--- config.mk ---
export PLATFORM = ihp-sg13g2
export DESIGN_NAME = div_unit
export DESIGN_NICKNAME = d
export VERILOG_FILES = /design/src/rtl/div_unit.sv
export SDC_FILE = /design/constraint.sdc
export NUM_CORES = 1
export LEC_CHECK = 0
export BUFFER_PORTS_ARGS = -buffer_cell sg13g2_buf_2
export CAP_MARGIN = 20
export CORE_AREA = 35 35 217 266
export CTS_BUF_LIST = sg13g2_buf_2 sg13g2_buf_4 sg13g2_buf_8
export DETAILED_ROUTE_END_ITERATION = 6
export DIE_AREA = 0 0 252 301
export MAX_ROUTING_LAYER = Metal4
export PLACE_DENSITY = 0.89
export RECOVER_POWER = 100
export SLEW_MARGIN = 20
export SYNTH_ARGS = -nofsm -noshare
export SYNTH_HDL_FRONTEND = slang
export SYNTH_SLANG_ARGS = --single-unit
--- constraint.sdc ---
create_clock -name clk -period 5.34 [get_ports clk]
set_input_delay 1.068 -clock clk [delete_from_list [all_inputs] [get_ports clk]]
set_output_delay 1.068 -clock clk [all_outputs]
set_load 0.05 [all_outputs]
--- src/rtl/div_unit.sv ---
// -----------------------------------------------------------------------------
// div_unit
//   Iterative RV32M divider (DIV, DIVU, REM, REMU). One radix-2 restoring step
//   per clock on a 33-bit partial remainder, 32 steps per operation. Latency is
//   fixed: start accepted at edge E0, done pulses in the cycle after edge E32,
//   back in IDLE at E33. Divide-by-zero and signed overflow are detected at
//   acceptance and substituted at completion, so they keep the full latency.
//
// Ports
//   clk       in   rising-edge clock
//   reset     in   asynchronous active-high reset
//   start     in   request a division (accepted only in IDLE without kill)
//   op        in   00 DIV, 01 DIVU, 10 REM, 11 REMU
//   dividend  in   rs1 operand, sampled on accept
//   divisor   in   rs2 operand, sampled on accept
//   kill      in   synchronous abort; forces IDLE on the next edge
//   busy      out  1 in CALC and DONE
//   done      out  one-cycle pulse, result valid in that cycle
//   result    out  registered quotient or remainder, held until next done
// -----------------------------------------------------------------------------
module div_unit (
    input  logic        clk,
    input  logic        reset,
    input  logic        start,
    input  logic [1:0]  op,
    input  logic [31:0] dividend,
    input  logic [31:0] divisor,
    input  logic        kill,
    output logic        busy,
    output logic        done,
    output logic [31:0] result
);

    typedef enum logic [1:0] {
        IDLE = 2'd0,
        CALC = 2'd1,
        DONE = 2'd2
    } state_t;

    state_t      state;
    state_t      state_next;

    logic [4:0]  count;
    logic [32:0] rem;           // partial remainder
    logic [31:0] quo;           // dividend bits shifting out / quotient shifting in
    logic [31:0] dvs;           // magnitude of divisor
    logic [31:0] dividend_orig; // unmodified rs1, needed for REM by zero
    logic        is_rem;
    logic        neg_quo;
    logic        neg_rem;
    logic        div_zero;
    logic        overflow;

    // ---------------------------------------------------------------------
    // Acceptance-side decode of the incoming operands
    // ---------------------------------------------------------------------
    logic        op_signed;
    logic        dividend_neg;
    logic        divisor_neg;
    logic [31:0] dividend_abs;
    logic [31:0] divisor_abs;
    logic        accept;
    logic        last_step;

    assign op_signed    = ~op[0];
    assign dividend_neg = op_signed & dividend[31];
    assign divisor_neg  = op_signed & divisor[31];
    assign dividend_abs = dividend_neg ? (32'd0 - dividend) : dividend;
    assign divisor_abs  = divisor_neg  ? (32'd0 - divisor)  : divisor;

    assign accept    = (state == IDLE) & start & ~kill;
    assign last_step = (state == CALC) & (count == 5'd31) & ~kill;

    // ---------------------------------------------------------------------
    // One restoring step. The remainder stays below the divisor, so the
    // shifted value is below 2*divisor and bit 32 of the trial difference is
    // set only when the subtraction borrows.
    // ---------------------------------------------------------------------
    logic [32:0] rem_shift;
    logic [32:0] rem_trial;
    logic        no_borrow;
    logic [32:0] rem_step;
    logic [31:0] quo_step;

    assign rem_shift = {rem[31:0], quo[31]};
    assign rem_trial = rem_shift - {1'b0, dvs};
    assign no_borrow = ~rem_trial[32];
    assign rem_step  = no_borrow ? rem_trial : rem_shift;
    assign quo_step  = {quo[30:0], no_borrow};

    // ---------------------------------------------------------------------
    // Final value: sign fixup of the last step, then special-case override
    // ---------------------------------------------------------------------
    logic [31:0] quo_fix;
    logic [31:0] rem_fix;
    logic [31:0] final_value;

    assign quo_fix = neg_quo ? (32'd0 - quo_step) : quo_step;
    assign rem_fix = neg_rem ? (32'd0 - rem_step[31:0]) : rem_step[31:0];

    always_comb begin
        if (div_zero)
            final_value = is_rem ? dividend_orig : 32'hFFFF_FFFF;
        else if (overflow)
            final_value = is_rem ? 32'd0 : 32'h8000_0000;
        else
            final_value = is_rem ? rem_fix : quo_fix;
    end

    // ---------------------------------------------------------------------
    // FSM
    // ---------------------------------------------------------------------
    // NOTE: sequential state uses non-blocking assignments so every register
    // samples pre-edge values regardless of process evaluation order.
    always_ff @(posedge clk or posedge reset) begin
        if (reset)
            state <= IDLE;
        else
            state <= state_next;
    end

    // NOTE: state_next gets a default before the case so no path leaves it
    // unassigned, which would otherwise infer a latch.
    always_comb begin
        state_next = state;
        case (state)
            IDLE:    if (start) state_next = CALC;
            CALC:    if (count == 5'd31) state_next = DONE;
            DONE:    state_next = IDLE;
            default: state_next = IDLE;
        endcase
        // kill wins over start and over the DONE transition
        if (kill)
            state_next = IDLE;
    end

    assign busy = (state != IDLE);
    assign done = (state == DONE);

    // ---------------------------------------------------------------------
    // Datapath
    // ---------------------------------------------------------------------
    always_ff @(posedge clk or posedge reset) begin
        if (reset) begin
            count         <= 5'd0;
            rem           <= 33'd0;
            quo           <= 32'd0;
            dvs           <= 32'd0;
            dividend_orig <= 32'd0;
            is_rem        <= 1'b0;
            neg_quo       <= 1'b0;
            neg_rem       <= 1'b0;
            div_zero      <= 1'b0;
            overflow      <= 1'b0;
        end else if (kill) begin
            count <= 5'd0;
        end else if (accept) begin
            count         <= 5'd0;
            rem           <= 33'd0;
            quo           <= dividend_abs;
            dvs           <= divisor_abs;
            dividend_orig <= dividend;
            is_rem        <= op[1];
            neg_quo       <= dividend_neg ^ divisor_neg;
            neg_rem       <= dividend_neg;
            div_zero      <= (divisor == 32'd0);
            overflow      <= op_signed & (dividend == 32'h8000_0000)
                                       & (divisor == 32'hFFFF_FFFF);
        end else if (state == CALC) begin
            // count wraps 31 -> 0 on the last step, leaving it cleared in DONE
            count <= count + 5'd1;
            rem   <= rem_step;
            quo   <= quo_step;
        end
    end

    always_ff @(posedge clk or posedge reset) begin
        if (reset)
            result <= 32'd0;
        else if (last_step)
            result <= final_value;
    end

endmodule

--- ihp-sg13g2_excerpts/config.mk ---
# From ihp-sg13g2/config.mk (excerpt)
# The design's config.mk overrides what is set with ?=.
export DONT_USE_CELLS += \
sg13g2_lgcp_1 \
sg13g2_sighold \
sg13g2_slgcp_1 \
sg13g2_dfrbp_2
export MIN_ROUTING_LAYER    ?= Metal2
export MAX_ROUTING_LAYER    ?= Metal5
--- ihp-sg13g2_excerpts/tech.lef ---
# From ihp-sg13g2/lef/sg13g2_tech.lef (excerpt)
LAYER Metal1
  TYPE ROUTING ;
  DIRECTION HORIZONTAL ;
  PITCH 0.42 ;
  WIDTH 0.16 ;
END Metal1
LAYER Metal2
  TYPE ROUTING ;
  DIRECTION VERTICAL ;
  PITCH 0.48 ;
  WIDTH 0.20 ;
END Metal2
LAYER Metal3
  TYPE ROUTING ;
  DIRECTION HORIZONTAL ;
  PITCH 0.42 ;
  WIDTH 0.20 ;
END Metal3
LAYER Metal4
  TYPE ROUTING ;
  DIRECTION VERTICAL ;
  PITCH 0.48 ;
  WIDTH 0.20 ;
END Metal4
LAYER Metal5
  TYPE ROUTING ;
  DIRECTION HORIZONTAL ;
  PITCH 0.42 ;
  WIDTH 0.20 ;
END Metal5
# From ihp-sg13g2/lef/sg13g2_stdcell.lef (excerpt)
SITE CoreSite
  CLASS CORE ;
  SIZE 0.48 BY 3.78 ;
END CoreSite
--- ihp-sg13g2_excerpts/setRC.tcl ---
# From ihp-sg13g2/setRC.tcl (excerpt)
# Resistance in kohm and capacitance in pF, per um of wire. Final timing uses extracted values instead.
set_layer_rc -layer Metal2 -resistance 2.53519E-03 -capacitance 1.69121E-04
set_layer_rc -layer Metal3 -resistance 1.54329E-03 -capacitance 1.82832E-04
set_layer_rc -layer Metal4 -resistance 6.31424E-04 -capacitance 1.66454E-04
set_layer_rc -layer Metal5 -resistance 6.84051E-04 -capacitance 8.57431E-05
set_wire_rc -signal -resistance 2.07259E-03 -capacitance 1.73072E-04
set_wire_rc -clock -resistance 2.48603E-03 -capacitance 1.44812E-04
--- ihp-sg13g2_excerpts/cells.lib ---
/* Excerpt of the cell library that the flow read, with its values unchanged. It holds, for a
   selection of cell families, the type with the most total area after synthesis (run 1). It also
   covers part of the worst setup path after layout (run 1). Some of that path's arcs have their
   delay table, with only the index points near the path's slews and loads. Where several tables fit
   an arc's edges, the slowest sets its delay; tables that set no delay on this path are left out.
   Everything else is left out. */
/* ihp-sg13g2/lib/sg13g2_stdcell_typ_1p20V_25C.lib */
library (sg13g2_stdcell_typ_1p20V_25C) {
  delay_model : table_lookup;
  capacitive_load_unit (1,pf);
  leakage_power_unit : "1pW";
  time_unit : "1ns";
  voltage_unit : "1V";
  nom_temperature : 25;
  nom_voltage : 1.2;
  operating_conditions (sg13g2_stdcell_typ_1p20V_25C) {
    process : 1;
    temperature : 25;
    voltage : 1.2;
  }
  lu_table_template (TIMING_DELAY_7x7ds1) {
    variable_1 : input_net_transition;
    variable_2 : total_output_net_capacitance;
  }
  cell (sg13g2_a221oi_1) {
    area : 14.5152;
    pin (Y) {
      direction : "output";
      function : "!((A1*A2)+(B1*B2)+C1)";
      timing () {
        related_pin : "B1";
        timing_sense : negative_unate;
        timing_type : combinational;
        when : "(A1 * !A2 * B2 * !C1)";
        cell_rise (TIMING_DELAY_7x7ds1) {
          index_1 ("0.0186, 0.0966, 0.174");
          index_2 ("0.001, 0.0234, 0.039");
          values ( \
            "0.0954356, 0.296232, 0.433787", \
            "0.122105, 0.32595, 0.464102", \
            "0.141586, 0.351917, 0.490416" \
          );
        }
      }
    }
    pin (A1) {
      direction : "input";
      capacitance : 0.00296655;
      rise_capacitance : 0.00294125;
      fall_capacitance : 0.00299185;
    }
    pin (A2) {
      direction : "input";
      capacitance : 0.00300247;
      rise_capacitance : 0.00305076;
      fall_capacitance : 0.00295419;
    }
    pin (B1) {
      direction : "input";
      capacitance : 0.00292453;
      rise_capacitance : 0.00291621;
      fall_capacitance : 0.00293285;
    }
    pin (B2) {
      direction : "input";
      capacitance : 0.00302059;
      rise_capacitance : 0.00308525;
      fall_capacitance : 0.00295594;
    }
    pin (C1) {
      direction : "input";
      capacitance : 0.0028559;
      rise_capacitance : 0.00293337;
      fall_capacitance : 0.00277843;
    }
  }
  cell (sg13g2_buf_1) {
    area : 7.2576;
    pin (X) {
      direction : "output";
      function : "A";
      timing () {
        related_pin : "A";
        timing_sense : positive_unate;
        timing_type : combinational;
        cell_fall (TIMING_DELAY_7x7ds1) {
          index_1 ("0.0186, 0.0966, 0.174");
          index_2 ("0.001, 0.0234");
          values ( \
            "0.0526983, 0.107891", \
            "0.0854813, 0.142136", \
            "0.105421, 0.163464" \
          );
        }
      }
    }
    pin (A) {
      direction : "input";
      capacitance : 0.00226339;
      rise_capacitance : 0.00229273;
      fall_capacitance : 0.00223405;
    }
  }
  cell (sg13g2_dfrbpq_1) {
    area : 48.9888;
    cell_leakage_power : 510.516;
    pin (Q) {
      direction : "output";
      function : "IQ";
    }
    pin (CLK) {
      direction : "input";
      capacitance : 0.00276968;
      rise_capacitance : 0.00296935;
      fall_capacitance : 0.00253673;
    }
    pin (D) {
      direction : "input";
      capacitance : 0.00141962;
      rise_capacitance : 0.00140953;
      fall_capacitance : 0.00142972;
    }
    pin (RESET_B) {
      direction : "input";
      capacitance : 0.00508666;
      rise_capacitance : 0.00509659;
      fall_capacitance : 0.00507838;
    }
    ff (IQ,IQN) {
      clear : "RESET_B'";
      clocked_on : "CLK";
      next_state : "D";
    }
  }
  cell (sg13g2_nand2_1) {
    area : 7.2576;
    cell_leakage_power : 81.2456;
    pin (Y) {
      direction : "output";
      function : "!(A*B)";
    }
    pin (A) {
      direction : "input";
      capacitance : 0.00288593;
      rise_capacitance : 0.00292764;
      fall_capacitance : 0.00284422;
    }
    pin (B) {
      direction : "input";
      capacitance : 0.00297812;
      rise_capacitance : 0.00309603;
      fall_capacitance : 0.0028602;
    }
  }
  cell (sg13g2_nand3b_1) {
    area : 12.7008;
    pin (Y) {
      direction : "output";
      function : "!(!A_N*B*C)";
      timing () {
        related_pin : "B";
        timing_sense : negative_unate;
        timing_type : combinational;
        cell_fall (TIMING_DELAY_7x7ds1) {
          index_1 ("0.174, 0.3294");
          index_2 ("0.0234, 0.039");
          values ( \
            "0.25704, 0.352557", \
            "0.31072, 0.413477" \
          );
        }
      }
    }
    pin (A_N) {
      direction : "input";
      capacitance : 0.00222256;
      rise_capacitance : 0.00225252;
      fall_capacitance : 0.00219259;
    }
    pin (B) {
      direction : "input";
      capacitance : 0.00297309;
      rise_capacitance : 0.00307879;
      fall_capacitance : 0.00286738;
    }
    pin (C) {
      direction : "input";
      capacitance : 0.00298984;
      rise_capacitance : 0.00311115;
      fall_capacitance : 0.00286853;
    }
  }
  cell (sg13g2_o21ai_1) {
    area : 9.072;
    cell_leakage_power : 126.64;
    pin (Y) {
      direction : "output";
      function : "!((A1+A2)*B1)";
      timing () {
        related_pin : "A2";
        timing_sense : negative_unate;
        timing_type : combinational;
        cell_fall (TIMING_DELAY_7x7ds1) {
          index_1 ("0.0966, 0.174");
          index_2 ("0.001, 0.0234");
          values ( \
            "0.0625656, 0.168741", \
            "0.0752713, 0.197652" \
          );
        }
      }
    }
    pin (A1) {
      direction : "input";
      capacitance : 0.00337155;
      rise_capacitance : 0.00346418;
      fall_capacitance : 0.00327892;
    }
    pin (A2) {
      direction : "input";
      capacitance : 0.0033406;
      rise_capacitance : 0.00352754;
      fall_capacitance : 0.00315366;
    }
    pin (B1) {
      direction : "input";
      capacitance : 0.00320963;
      rise_capacitance : 0.00329962;
      fall_capacitance : 0.00311964;
    }
  }
  cell (sg13g2_or2_1) {
    area : 9.072;
    pin (X) {
      direction : "output";
      function : "(A+B)";
      timing () {
        related_pin : "A";
        timing_sense : positive_unate;
        timing_type : combinational;
        cell_rise (TIMING_DELAY_7x7ds1) {
          index_1 ("0.0966, 0.174, 0.3294");
          index_2 ("0.001, 0.0234");
          values ( \
            "0.0935304, 0.160028", \
            "0.117497, 0.184864", \
            "0.152188, 0.221451" \
          );
        }
      }
    }
    pin (A) {
      direction : "input";
      capacitance : 0.00246875;
      rise_capacitance : 0.0024593;
      fall_capacitance : 0.00247819;
    }
    pin (B) {
      direction : "input";
      capacitance : 0.00229712;
      rise_capacitance : 0.00234896;
      fall_capacitance : 0.00224527;
    }
  }
  cell (sg13g2_xnor2_1) {
    area : 14.5152;
    cell_leakage_power : 194.767;
    pin (Y) {
      direction : "output";
      function : "!(A^B)";
    }
    pin (A) {
      direction : "input";
      capacitance : 0.00562179;
      rise_capacitance : 0.00565498;
      fall_capacitance : 0.0055886;
    }
    pin (B) {
      direction : "input";
      capacitance : 0.00508831;
      rise_capacitance : 0.00510961;
      fall_capacitance : 0.00506701;
    }
  }
}
=== Word-level counts from Yosys, hierarchy flattened ===
Cells that the tools add are included.
W data, S select, Z words.

* Register bits after elaboration: 172
* Input bits: 70
* Memory bits (read-only): 0
* Memories: 0
* Output and inout port bits: 34
* Bits in latches: 0
* Memory bits (writable): 0
* Logic and storage cells: 66

* Shift operators: 0
* Reduce and logical (&&, ||, !) cells: 8
* Add/subtract/negate cells: 6
* Bitwise gates (word level): 12
* Multiplexer cells: 21
* $lt $le $gt $ge: 0
* Eq/ne operators: 7
* Multiply operators: 0
* Divide/modulo/power cells: 0

{| class="wikitable"
|+ Operators with widths
! cell !! number
|-
| $mux W32 || 14
|-
| $sub A1 B32 Y32 const A || 4
|-
| $eq A32 B32 Y1 const B || 2
|-
| $sub A33 B32 Y33 || 1
|-
| $logic_not A32 Y1 || 1
|-
| $mux W5 || 3
|-
| $and A1 B1 Y1 || 8
|-
| $mux W2 || 3
|-
| $reduce_and A2 Y1 || 3
|-
| $add A5 B1 Y5 const B || 1
|-
| $eq A5 B5 Y1 const B || 1
|-
| $pmux W2 S2 || 1
|-
| $reduce_bool A2 Y1 || 2
|-
| $ne A3 B2 Y1 const B || 1
|-
| $ne A3 B3 Y1 const B || 1
|-
| $not A1 Y1 || 3
|-
| $reduce_bool A3 Y1 || 1
|-
| $eq A2 B1 Y1 const B || 1
|-
| $eq A2 B2 Y1 const B || 1
|-
| $logic_not A2 Y1 || 1
|-
| $xor A1 B1 Y1 || 1
|}

=== Depth between registers and ports, before layout ===
Gate-level depths: netlist (run 1).

* Word-level depth: 7
* Mapped depth: 22
* Gate-level depth less buffers: 14

=== Worst setup path after synthesis (run 1) ===
OpenSTA, ideal clock, no wires.

* Path kind: in2reg
* Start point: in dividend[0]
* End point: reg quo[31]
* Data arrival time: 3,232 ps
* Buffers on the path: 6
* Stages: 20
* Library setup time: 128 ps
* Required time: 5,212 ps
* Slack: 1,980 ps
* Cells stage by stage: buf_2 nor4_2 nand3_1 buf_2 or4_1 buf_2 nor4_2 nand4_1 buf_2 or4_1 buf_1 or3_1 buf_2 nor4_2 and2_1 nor2b_1 nand2b_1 nor2_1 o21ai_1 o21ai_1

* Longest elaborated chain between the ends: 3

{| class="wikitable"
|+ Ends and longest elaborated chain
! what !! RTL line !! RTL
|-
| from (decl) || 26 || <nowiki>input logic [31:0] dividend,</nowiki>
|-
| $sub A1 B32 Y32 || 68 || <nowiki>assign dividend_abs = dividend_neg ? (32'd0 - dividend) : dividend;</nowiki>
|-
| $mux W32 || 68 ||
|-
| $mux W32 || 157 || <nowiki>end else if (accept) begin</nowiki>
|-
| to (signal assigned) || 160 || <nowiki>quo <= dividend_abs;</nowiki>
|-
| to (signal assigned) || 173 || <nowiki>quo <= quo_step;</nowiki>
|-
| to (decl) || 45 || <nowiki>logic [31:0] quo;</nowiki>
|}

No other way between the ends.
A chain may end at the register's enable or synchronous reset.

=== Worst setup path in the final report (run 1) ===
* Start point: reg dvs[1]
* End point: reg result[31]

* Longest elaborated chain between the ends: 7
* Elaborated cells between the ends (all ways): 10
* Classes of those cells: add/sub (3); mux (6); bitwise (1)

{| class="wikitable"
|+ Ends and longest elaborated chain
! what !! RTL line !! RTL
|-
| from (decl) || 46 || <nowiki>logic [31:0] dvs;</nowiki>
|-
| from (signal assigned) || 161 || <nowiki>dvs <= divisor_abs;</nowiki>
|-
| $sub A33 B32 Y33 (*) || 86 || <nowiki>assign rem_trial = rem_shift - {1'b0, dvs};</nowiki>
|-
| $mux W32 / $not A1 Y1 (equally long branches) || 88, 87 ||
|-
| $sub A1 B32 Y32, on equally long branches || 99, 98 ||
|-
| $mux W32, on equally long branches || 99, 98 ||
|-
| $mux W32 (*) || 107 || <nowiki>final_value = is_rem ? rem_fix : quo_fix;</nowiki>
|-
| $mux W32 (*) || 104 || <nowiki>else if (overflow)</nowiki>
|-
| $mux W32 (*) || 102 || <nowiki>if (div_zero)</nowiki>
|-
| to (signal assigned) || 181 || <nowiki>result <= final_value;</nowiki>
|-
| to (decl) || 31 || <nowiki>output logic [31:0] result</nowiki>
|}

Every way passes the cells marked *; elsewhere a longest branch is shown, timed or not.

=== Cells and area after synthesis (run 1), for the excerpt's cell types ===
{| class="wikitable"
|+ Instances and area
! library cell !! number !! total area (µm²)
|-
| dfrbpq_1 || 172 || 8,426.1
|-
| o21ai_1 || 247 || 2,240.8
|-
| xnor2_1 || 128 || 1,857.9
|-
| nand2_1 || 219 || 1,589.4
|-
| buf_1 || 172 || 1,248.3
|-
| a221oi_1 || 22 || 319.3
|-
| or2_1 || 23 || 208.7
|-
| nand3b_1 || 14 || 177.8
|-
| types not in the excerpt (29) || 921 || 9,720.1
|-
| total || 1,918 || 25,788.4
|}

=== Slew, load and delay along the final worst setup path (run 1) ===
Extracted parasitics: loads include the wires, and delays are computed at the effective capacitance, not at the whole load.

* Path kind: reg2reg
* Clock arrival at the launching flip-flop: 0.3080 ns

{| class="wikitable"
|+ Arc by arc
! library cell !! timing arc !! edge in and out !! wire delay to the input (ns) !! input transition (ns) !! fanout !! load (pF) !! arc delay (ns) !! arrival at the output (ns)
|-
| dfrbpq_1 || CLK->Q || rise->fall || 0.0000 || 0.0280 || 5 || 0.0241 || 0.2148 || 0.5229
|-
| buf_1 || A->X || fall->fall || 0.0003 || 0.0797 || 5 || 0.0229 || 0.1333 || 0.6565
|-
| nand2b_2 || A_N->Y || fall->fall || 0.0001 || 0.0784 || 2 || 0.0090 || 0.1316 || 0.7882
|-
| a221oi_1 || B1->Y || fall->rise || 0.0001 || 0.0632 || 5 || 0.0216 || 0.2967 || 1.0850
|-
| or2_1 || A->X || rise->rise || 0.0002 || 0.3240 || 5 || 0.0208 || 0.2119 || 1.2971
|-
| a21oi_1 || A1->Y || rise->fall || 0.0003 || 0.0952 || 2 || 0.0218 || 0.1673 || 1.4647
|-
| o21ai_1 || A1->Y || fall->rise || 0.0007 || 0.1564 || 2 || 0.0127 || 0.1975 || 1.6629
|-
| o21ai_1 || A2->Y || rise->fall || 0.0001 || 0.1630 || 2 || 0.0091 || 0.1170 || 1.7800
|-
| a22oi_1 || B1->Y || fall->rise || 0.0001 || 0.0773 || 7 || 0.0273 || 0.2386 || 2.0187
|-
| buf_1 || A->X || rise->rise || 0.0006 || 0.2567 || 8 || 0.0477 || 0.2547 || 2.2739
|-
| buf_1 || A->X || rise->rise || 0.0015 || 0.1998 || 7 || 0.0338 || 0.2048 || 2.4802
|-
| o21ai_1 || A1->Y || rise->fall || 0.0002 || 0.1439 || 2 || 0.0073 || 0.1145 || 2.5949
|-
| a22oi_1 || A1->Y || fall->rise || 0.0000 || 0.0720 || 7 || 0.0279 || 0.2342 || 2.8292
|-
| nand3b_1 || B->Y || rise->fall || 0.0003 || 0.2612 || 7 || 0.0342 || 0.3554 || 3.1849
|-
| nor3_1 || A->Y || fall->rise || 0.0011 || 0.3154 || 7 || 0.0333 || 0.4489 || 3.6349
|-
| nand4_1 || B->Y || rise->fall || 0.0001 || 0.4534 || 3 || 0.0121 || 0.2788 || 3.9138
|-
| or4_1 || B->X || fall->fall || 0.0002 || 0.2123 || 1 || 0.0036 || 0.2454 || 4.1594
|-
| nand4_1 || C->Y || fall->rise || 0.0000 || 0.0448 || 1 || 0.0026 || 0.0488 || 4.2082
|}

* Data arrival time: 4.2082 ns
* Required time: 5.5266 ns
* Slack: 1.3184 ns

==> impl_metrics.yaml, run 1 <==
status:
  outcome: "finished, violations left"
  failing_checks: "max-fanout violations"
sta:
  finalWorstPathRequiredPeriod_ns: 4.02
  slew_of_the_pin_with_the_lowest_slew_margin_ns: 0.569
  period_share_pct: 75.3
  skew_ns: 0.00587
  setup_repair_after_global_routing_missed_its_margin: "no"
  tns_ns: 0
  timing_max_transition_violations_final: 0
  timing.final.ws_setup_ns: 1.32
  timing.max_slew.rel_slack_pct: 77.3
  hold_slack_ns: 0.285
  max_clock_freq_mhz: 249
  setup_viol: 0
  pins_over_their_fanout_limit: 1
  hold_viol_final: 0
finish:
  multi_input_comb_area_mm2: 0.0145
  area_delta_synth_final_pct: 2.85
  stdcell_count: 1971
  fillCellCount: 2060
  final_cell_mix: "o21ai_1, nand2_1, buf_1"
  final_net_count: 2031
  num_antenna_cells: 0
  layout_commonest_cell: "o21ai_1"
  drive_above_1_share_pct: 6.09
  ff_latch_area_mm2: 0.00843
  final_util_pct: 64.3
logic_synthesis:
  post_synth_instance_area_mm2: 0.0258
  yosysTopAreaCell: "dfrbpq_1"
  seq_area_frac_synth_pct: 32.7
  mappedNetlistNets: 1988
  syn_area_per_cell_um2: 13.4
  yosysWarningCount: 1
  netlist_instances: 1918
  synth_cell_types: 37
  synth.top_cell.area_share_pct: 32.7
  yosys-top-cells-area: "dfrbpq_1, o21ai_1, xnor2_1, nand2_1, buf_1"
  ys_seq_elements: 172
worst_setup_path:
  cell_at_the_slowest_stage_of_the_critical_path: "nor3_1"
  path_depth: 17
  critical_path_required_ns: 5.53
  cp_slowest_stage_delay_ns: 0.45
  worstReg2RegStart: "dvs[1]"
  crit_family: "simple AND/OR/NAND/NOR gates"
  worst_r2r_path_depth: 17
  critical_path.max_fanout: 8
  worst-endpoint-arrival_ns: 4.21
  startpoint_types: "flip-flop"
  endpoint_kind: "flip-flop"
  worst_setup_path_type: "flip-flop to flip-flop"
  setup.worst_path.start: "dvs[1]"
  crit_chain: "buf_1 -> nand2b_2 -> a221oi_1 -> or2_1 -> a21oi_1 -> o21ai_1 -> o21ai_1 -> a22oi_1 -> buf_1 -> buf_1 -> o21ai_1 -> a22oi_1 -> nand3b_1 -> nor3_1 -> nand4_1 -> or4_1 -> nand4_1"
  crit_buf_inv: 3
global_route:
  antenna_found_initial: 0
  grt_pass1_wl_mm: 87.9
  grt_start_max_net_pins: 17
  globalRouteTotalUtil_pct: 13.4
  grt_ovf: 0
  via_count_of_the_first_global_routing_pass: 12767
die:
  floorplan.initialDensity_pct: 62.5
  tapCellCount: 0
  fp-row-count: 60
  die-area_mm2: 0.0759
  floorplan.io_pins: 104
  core_mm2: 0.0413
  chip_height_um: 301
  horizontal_die_dimension_um: 252
min_path:
  hold_path_startpoint: "result[20]"
  worstHoldPathCells: 2
  hold_path.class: "flip-flop to flip-flop"
detailed_routing:
  detailroute.via_count: 14084
  post_dr_wirelength_cell_um: 28.9
  drt-pass1-iter-count: 5
  final_antenna_net_count: 0
  route.detailed.vias_per_inst: 7.15
  drc_marker_count_from_the_first_detailed_route_iteration: 1188
  post-route-drc-count: 0
  routed_wl_mm: 57.0
clock_network:
  cts_made_buffers: 49
  cts_resized: 0
  clk_pin_slew_worst_paths_ns: 0.03
  number_of_h_tree_levels: 5
  clkSinkCount: 172
  post_cts_hold_buffer_count: 0
  clock_insertion_delay_at_the_later_pin_of_the_skew_report_ns: 0.31
  ctsRootBufferMaster: "buf_8"
  tritoncts: "built"
  postCtsSetupBuffers: 0
  clock_path_buffers: 3
placement:
  post-dp-hpwl_mm: 45.3
  post-place-cells: 1910
  dpl_worst_slack_ns: 1.65
  routabilityCongestion: 0.640
  numPortBuffers: 103
run:
  max_cap_viol_count: 0
power:
  vdd.ir_drop.worst_mv: 5.61
  p_per_area_mw_per_mm2: 239
  cellLeakagePower_nw: 1080
## Yosys cell counts
master and n:
buf_8 10, nor3_2 3, nor2b_1 39, a21oi_2 3
nor4_2 8, or2_1 23, xor2_1 47, a22oi_1 38
nand2_1 219, nand2b_1 47, and2_1 30, nor2_2 3
o21ai_1 247, mux2_1 68, nor2b_2 1, inv_1 80
nand3_1 48, buf_4 18, a221oi_1 22, buf_2 55
nor2_1 123, nand3b_1 14, a21oi_1 95, and4_1 13
buf_1 172, nand2b_2 2, buf_16 1, nand4_1 37
dfrbpq_1 172, nor4_1 22, or3_1 19, a21o_1 29
xnor2_1 128, or4_1 18, nor3_1 50, nand2_2 1
and3_1 13
## power by group
group / total [mW] / switching, mW / internal [mW]
Clock: 1.08 / 0.401 / 0.679
Combinational: 2.92 / 1.80 / 1.12
Sequential: 2.35 / 0.246 / 2.11
## per-layer routing
layer / routed length [um] / up-vias / global-route usage [%] / share of wire, %
Metal5: 0 / - / - / 0
Metal3: 22600 / 910 / 13.1 / 40
Metal2: 28100 / 6489 / 25.9 / 49
Metal1: - / 6685 / - / -
Metal4: 6310 / 0 / 1.13 / 11
## worst min-delay path, stage by stage (launching register included)
cell	delay (ns)
dfrbpq_1	0.17
nand2_1	0.04
o21ai_1	0.04
## final timing paths
path / end / slack, ns
max in group asynchronous: dividend_orig[23] / 3.02
min reg2reg: result[20] / 0.29
max: result[31] / 1.32
min in group asynchronous: quo[6] / 1.07
max reg2reg: result[31] / 1.32
min: result[20] / 0.29
## through the flow
stage / area [um^2] / power [mW]
final: 26500 / 6.35
after global routing: 26500 / 6.68
after CTS: 26700 / 6.30
after detailed placement: 25500 / 5.19
after global placement: 25500 / 5.10
after floorplan: 25800 / 4.83
## registers in the layout, indices dropped and copies added, names as in the netlist
register / flops
div_zero: 1
neg_quo: 1
count: 5
dvs: 32
state: 2
result: 32
neg_rem: 1
dividend_orig: 32
rem: 32
overflow: 1
is_rem: 1
quo: 32
## final cells by class
type	instances	share of cell area, %
flip-flops and latches	172	31.8
repair buffers	248	7.22
multi-input cells	1410	54.8
clock inverters	12	0.246
clock buffers	49	4.36
inverters	80	1.64
## cells by family (layout without fill, tap and decap cells)
| family | after synthesis | after routing | synth area share, % |
|---|---|---|---|
| buffers and inverters | 336 | 389 | 10.6 |
| XOR/XNOR | 175 | 175 | 9.85 |
| AND/OR/NAND/NOR | 733 | 733 | 25.7 |
| multiplexers | 68 | 68 | 4.78 |
| flip-flops | 172 | 172 | 32.7 |
| AO/OA/AOI/OAI | 434 | 434 | 16.5 |
No activity file was read; power rests on OpenSTA's default activity.
==> run 2: changes to the inputs <==
CORE_AREA = 35 35 227 277   (was 35 35 217 266)
DIE_AREA = 0 0 262 312   (was 0 0 252 301)
PLACE_DENSITY = 0.85   (was 0.89)
clock period = 3.5 ns   (was 5.34 ns; I/O delays follow)
==> impl_metrics.yaml, run 2 (synthesis results as in run 1) <==
die:
  tapCellCount: 0
  core_mm2: 0.0456
  horizontal_die_dimension_um: 262
  fp-row-count: 63
  floorplan.initialDensity_pct: 56.5
  chip_height_um: 312
  die-area_mm2: 0.0817
  floorplan.io_pins: 104
sta:
  pins_over_their_fanout_limit: 1
  slew_of_the_pin_with_the_lowest_slew_margin_ns: 0.598
  finalWorstPathRequiredPeriod_ns: 3.28
  timing_max_transition_violations_final: 0
  setup_viol: 0
  setup_repair_after_global_routing_missed_its_margin: "no"
  period_share_pct: 93.6
  hold_viol_final: 0
  tns_ns: 0
  skew_ns: 0.0120
  timing.max_slew.rel_slack_pct: 76.1
  max_clock_freq_mhz: 305
finish:
  drive_above_1_share_pct: 6.49
  area_delta_synth_final_pct: 3.59
  num_antenna_cells: 0
  fillCellCount: 2446
  final_cell_mix: "o21ai_1, nand2_1, buf_1"
  final_net_count: 2049
  layout_commonest_cell: "o21ai_1"
  stdcell_count: 1989
min_path:
  worstHoldPathCells: 2
  hold_path_startpoint: "result[20]"
  worstHoldEndpoint: "result[20]"
  hold_path.class: "flip-flop to flip-flop"
clock_network:
  cts_resized: 0
  tritoncts: "built"
  cts_made_buffers: 49
  clock_path_buffers: 3
  clkSinkCount: 172
  clock_insertion_delay_at_the_later_pin_of_the_skew_report_ns: 0.32
  ctsRootBufferMaster: "buf_8"
  number_of_h_tree_levels: 5
  clk_pin_slew_worst_paths_ns: 0.03
global_route:
  grt_ovf: 0
  grt_start_max_net_pins: 17
  via_count_of_the_first_global_routing_pass: 12806
  antenna_found_initial: 0
  grt_pass1_wl_mm: 87.7
  globalRouteTotalUtil_pct: 12.3
placement:
  post-place-cells: 1926
  post-dp-hpwl_mm: 46.1
  numPortBuffers: 103
  routabilityCongestion: 0.636
worst_setup_path:
  worst_r2r_path_depth: 18
  worstReg2RegEnd: "result[24]"
  worst-endpoint-arrival_ns: 3.45
  startpoint_types: "flip-flop"
  ff_to_ff_setup_slack_ns: 0.22
  critical_path.max_fanout: 7
  worstReg2RegStart: "dvs[1]"
  critical_path_required_ns: 3.67
  endpoint_kind: "flip-flop"
  worst_setup_path_type: "flip-flop to flip-flop"
detailed_routing:
  final_antenna_net_count: 0
  metal2_length_mm: 28.8
  metal3_length_mm: 23.4
  post_dr_wirelength_cell_um: 28.9
  detailroute.via_count: 13919
  post-route-drc-count: 0
  route.detailed.vias_per_inst: 7.00
  drc_marker_count_from_the_first_detailed_route_iteration: 1270
  routed_wl_mm: 57.5
  drt-pass1-iter-count: 5
  routed-wl-metal4_mm: 5.29
power:
  vdd.ir_drop.worst_mv: 10.2
  cellLeakagePower_nw: 1330
  p_per_area_mw_per_mm2: 368
run:
  max_cap_viol_count: 0
status:
  failing_checks: "max-fanout violations"
  outcome: "finished, violations left"
[run 2: what timing repair did]
action                     CTS  global route
hold buffers                 0             0
setup endpoints to repair    0             6
setup buffers                0             2
[run 2: layout make-up]
class | instances | area, um^2 | share of cell area (%)
clock buffer | 49 | 1160 | 4.33
clock inverter | 12 | 65.3 | 0.244
timing repair buffer | 266 | 2060 | 7.73
sequential | 172 | 8430 | 31.5
multi-input combinational | 1410 | 14600 | 54.5
inverter | 80 | 435 | 1.63
[run 2: how the worst max path moves through the flow]
stage                      from          to  cells past startpoint
floorplan           dividend[0]     quo[31]                     20
global placement     divisor[0]     dvs[31]                     15
detailed placement  dividend[0]    overflow                     15
CTS                     rem[23]  result[29]                     15
global route             dvs[1]  result[24]                     18
finish                   dvs[1]  result[24]                     18
[run 2: layer usage]
| layer | vias up | GRT usage (%) | part of all wire [%] |
|---|---|---|---|
| Metal1 | 6712 | - | - |
| Metal2 | 6451 | 23.3 | 50 |
| Metal3 | 756 | 12.8 | 41 |
| Metal4 | 0 | 0.780 | 9.2 |
| Metal5 | - | - | 0 |
[run 2: critical path: stages (launching register included)]
cell      delay, ns
dfrbpq_1       0.23
buf_1          0.17
nor2b_1        0.16
a221oi_1       0.08
buf_1          0.13
o21ai_1        0.21
buf_1          0.20
nor3_1         0.08
or4_1          0.24
nor2_1         0.13
mux2_1         0.14
nand3_1        0.09
o21ai_1        0.25
nand4_1        0.28
buf_1          0.17
nor4_2         0.20
a21oi_1        0.12
xor2_1         0.12
a221oi_1       0.13
[run 2: per-stage QoR]
stage | cell area (um^2) | power (mW) | hold slack (ns) | worst slack (ns) | util (%)
global route | 26700 | 10.4 | 0.299 | 0.0113 | 58.6
detailed placement | 25600 | 8.05 | 0.276 | 0.197 | 56.2
floorplan | 25800 | 7.35 | 0.263 | 0.508 | -
finish | 26700 | 9.84 | 0.276 | 0.223 | 58.6
CTS | 26900 | 9.74 | 0.284 | 0.227 | 58.9
global placement | 25600 | 7.91 | 0.274 | 0.311 | 56.2
[run 2: report_power, final]
group	total (mW)	switching, mW	internal [mW]
clock network	1.66	0.619	1.04
registers	3.58	0.367	3.22
logic	4.60	2.80	1.79
==> run 3: changes to the inputs <==
BUFFER_PORTS_ARGS = -buffer_cell sg13g2_buf_1   (was -buffer_cell sg13g2_buf_2)
==> impl_metrics.yaml, run 3 (synthesis results as in run 1) <==
detailed_routing:
  detailroute.via_count: 14068
  routed_wl_mm: 57.4
  drc_marker_count_from_the_first_detailed_route_iteration: 1249
  final_antenna_net_count: 0
  post-route-drc-count: 0
  drt-pass1-iter-count: 5
  route.detailed.vias_per_inst: 7.04
  post_dr_wirelength_cell_um: 28.7
finish:
  final_net_count: 2058
  stdcell_count: 1998
  fillCellCount: 2439
  num_antenna_cells: 0
  multi_input_comb_area_mm2: 0.0146
  layout_commonest_cell: "buf_1"
  area_delta_synth_final_pct: 3.40
  finish.instance_area_mm2: 0.0267
  final_cell_mix: "buf_1, o21ai_1, nand2_1"
  ff_latch_area_mm2: 0.00843
  drive_above_1_share_pct: 3.30
min_path:
  worstHoldPathCells: 2
  hold_path.class: "flip-flop to flip-flop"
  hold_path_startpoint: "result[15]"
  worstHoldEndpoint: "result[15]"
power:
  cellLeakagePower_nw: 1330
  power.switching_fraction_pct: 38.4
  cell_internal_power_dissipation_mw: 6.04
  pwr-share-seq_pct: 36.6
  combPwrFrac_pct: 46.5
  p_clk_share_pct: 16.9
  p_per_area_mw_per_mm2: 368
  total_power_mw: 9.82
  switching_power_mw: 3.77
  vdd.ir_drop.worst_mv: 9.32
sta:
  setup_viol: 0
  pins_over_their_fanout_limit: 1
  timing_max_transition_violations_final: 0
  slew_of_the_pin_with_the_lowest_slew_margin_ns: 0.558
  hold_slack_ns: 0.284
  skew_ns: 0.0128
  hold_viol_final: 0
  finalWorstPathRequiredPeriod_ns: 3.27
  period_share_pct: 93.3
  max_clock_freq_mhz: 306
  timing.max_slew.rel_slack_pct: 77.7
global_route:
  grt_start_max_net_pins: 17
  globalRouteTotalUtil_pct: 12.4
  grt_pass1_wl_mm: 88.4
  via_count_of_the_first_global_routing_pass: 13090
  antenna_found_initial: 0
  grt_ovf: 0
placement:
  post-place-cells: 1929
  post-dp-hpwl_mm: 45.8
  routabilityCongestion: 0.639
  placedInstanceArea_mm2: 0.0255
  numPortBuffers: 103
worst_setup_path:
  worstReg2RegEnd: "result[24]"
  worst-endpoint-arrival_ns: 3.43
  critical_path.max_fanout: 8
  worst_r2r_path_depth: 16
  ff_to_ff_setup_slack_ns: 0.23
  worstReg2RegStart: "quo[31]"
  endpoint_kind: "flip-flop"
  worst_setup_path_type: "flip-flop to flip-flop"
  critical_path_required_ns: 3.67
  startpoint_types: "flip-flop"
die:
  fp-row-count: 63
  die-area_mm2: 0.0817
  core_mm2: 0.0456
  floorplan.initialDensity_pct: 56.5
  floorplan.io_pins: 104
  tapCellCount: 0
  horizontal_die_dimension_um: 262
  chip_height_um: 312
clock_network:
  cts_made_buffers: 49
  ctsRootBufferMaster: "buf_8"
  clock_path_buffers: 3
  cts_resized: 0
  clock_insertion_delay_at_the_later_pin_of_the_skew_report_ns: 0.32
  tritoncts: "built"
  clk_pin_slew_worst_paths_ns: 0.03
  number_of_h_tree_levels: 5
  clkSinkCount: 172
run:
  max_cap_viol_count: 0
status:
  failing_checks: "max-fanout violations"
  outcome: "finished, violations left"
-- run 3: changes by cell type in the layout (fill, tap and decap cells not counted) --
cell and change:
nor3_2 +1, nor2_2 -1, nor4_2 +1, buf_1 +73
buf_2 -63, nor4_1 -1, buf_8 -1, nor3_1 -1
nor2_1 +1
-- run 3: layout make-up --
cell class | instances | area share [%]
Clock buffer | 49 | 4.33
Clock inverter | 12 | 0.245
Inverter | 80 | 1.63
Multi-Input combinational cell | 1410 | 54.7
Timing Repair Buffer | 275 | 7.50
Sequential cell | 172 | 31.6
-- run 3: power by group through the flow --
stage | clock, mW | sequential (mW) | combinational, mW
floorplan | 0 | 3.33 | 4.02
global placement | 0 | 3.58 | 4.25
detailed placement | 0 | 3.60 | 4.39
CTS | 1.67 | 3.58 | 4.45
global route | 1.75 | 3.63 | 4.97
finish | 1.66 | 3.59 | 4.56
-- run 3: critical path, stage by stage (launching register included) --
cell	delay, ns
dfrbpq_1	0.30
nor2b_2	0.10
a221oi_1	0.20
buf_1	0.15
o21ai_1	0.14
o21ai_1	0.16
and4_1	0.30
xnor2_1	0.22
xnor2_1	0.15
nand3_1	0.11
o21ai_1	0.24
nand4_1	0.25
buf_1	0.15
nor4_2	0.23
a21oi_1	0.13
xor2_1	0.14
a221oi_1	0.15
-- run 3: worst max path at each step --
stage	cells after the start	slack, ns	endpoint	start
floorplan	20	0.51	quo[31]	dividend[0]
global placement	15	0.27	div_zero	divisor[1]
detailed placement	15	0.12	div_zero	divisor[1]
CTS	16	0.27	result[24]	quo[31]
global route	16	-0.01	result[24]	quo[31]
finish	16	0.23	result[24]	quo[31]
-- run 3: stage by stage --
stage,setup slack [ns],TNS [ns],util (%)
floorplan,0.508,0,-
global placement,0.268,0,55.8
detailed placement,0.121,0,55.8
CTS,0.271,0,58.5
global route,-0.00985,-0.00985,58.5
finish,0.234,0,58.5
-- run 3: repair_timing --
item / CTS / global route
hold buffers: 0 / 0
setup buffers: 0 / 8
endpoints found under the setup margin: 0 / 4
hold endpoints to repair: 0 / 0
-- run 3: routing by layer --
layer	vias to the layer above	global-route usage, %	wire length, um	share of wire, %
Metal2	6549	23.6	28800	50
Metal5	-	-	0	0
Metal3	784	13.0	23700	41
Metal4	0	0.434	4890	8.5
Metal1	6735	-	-	-
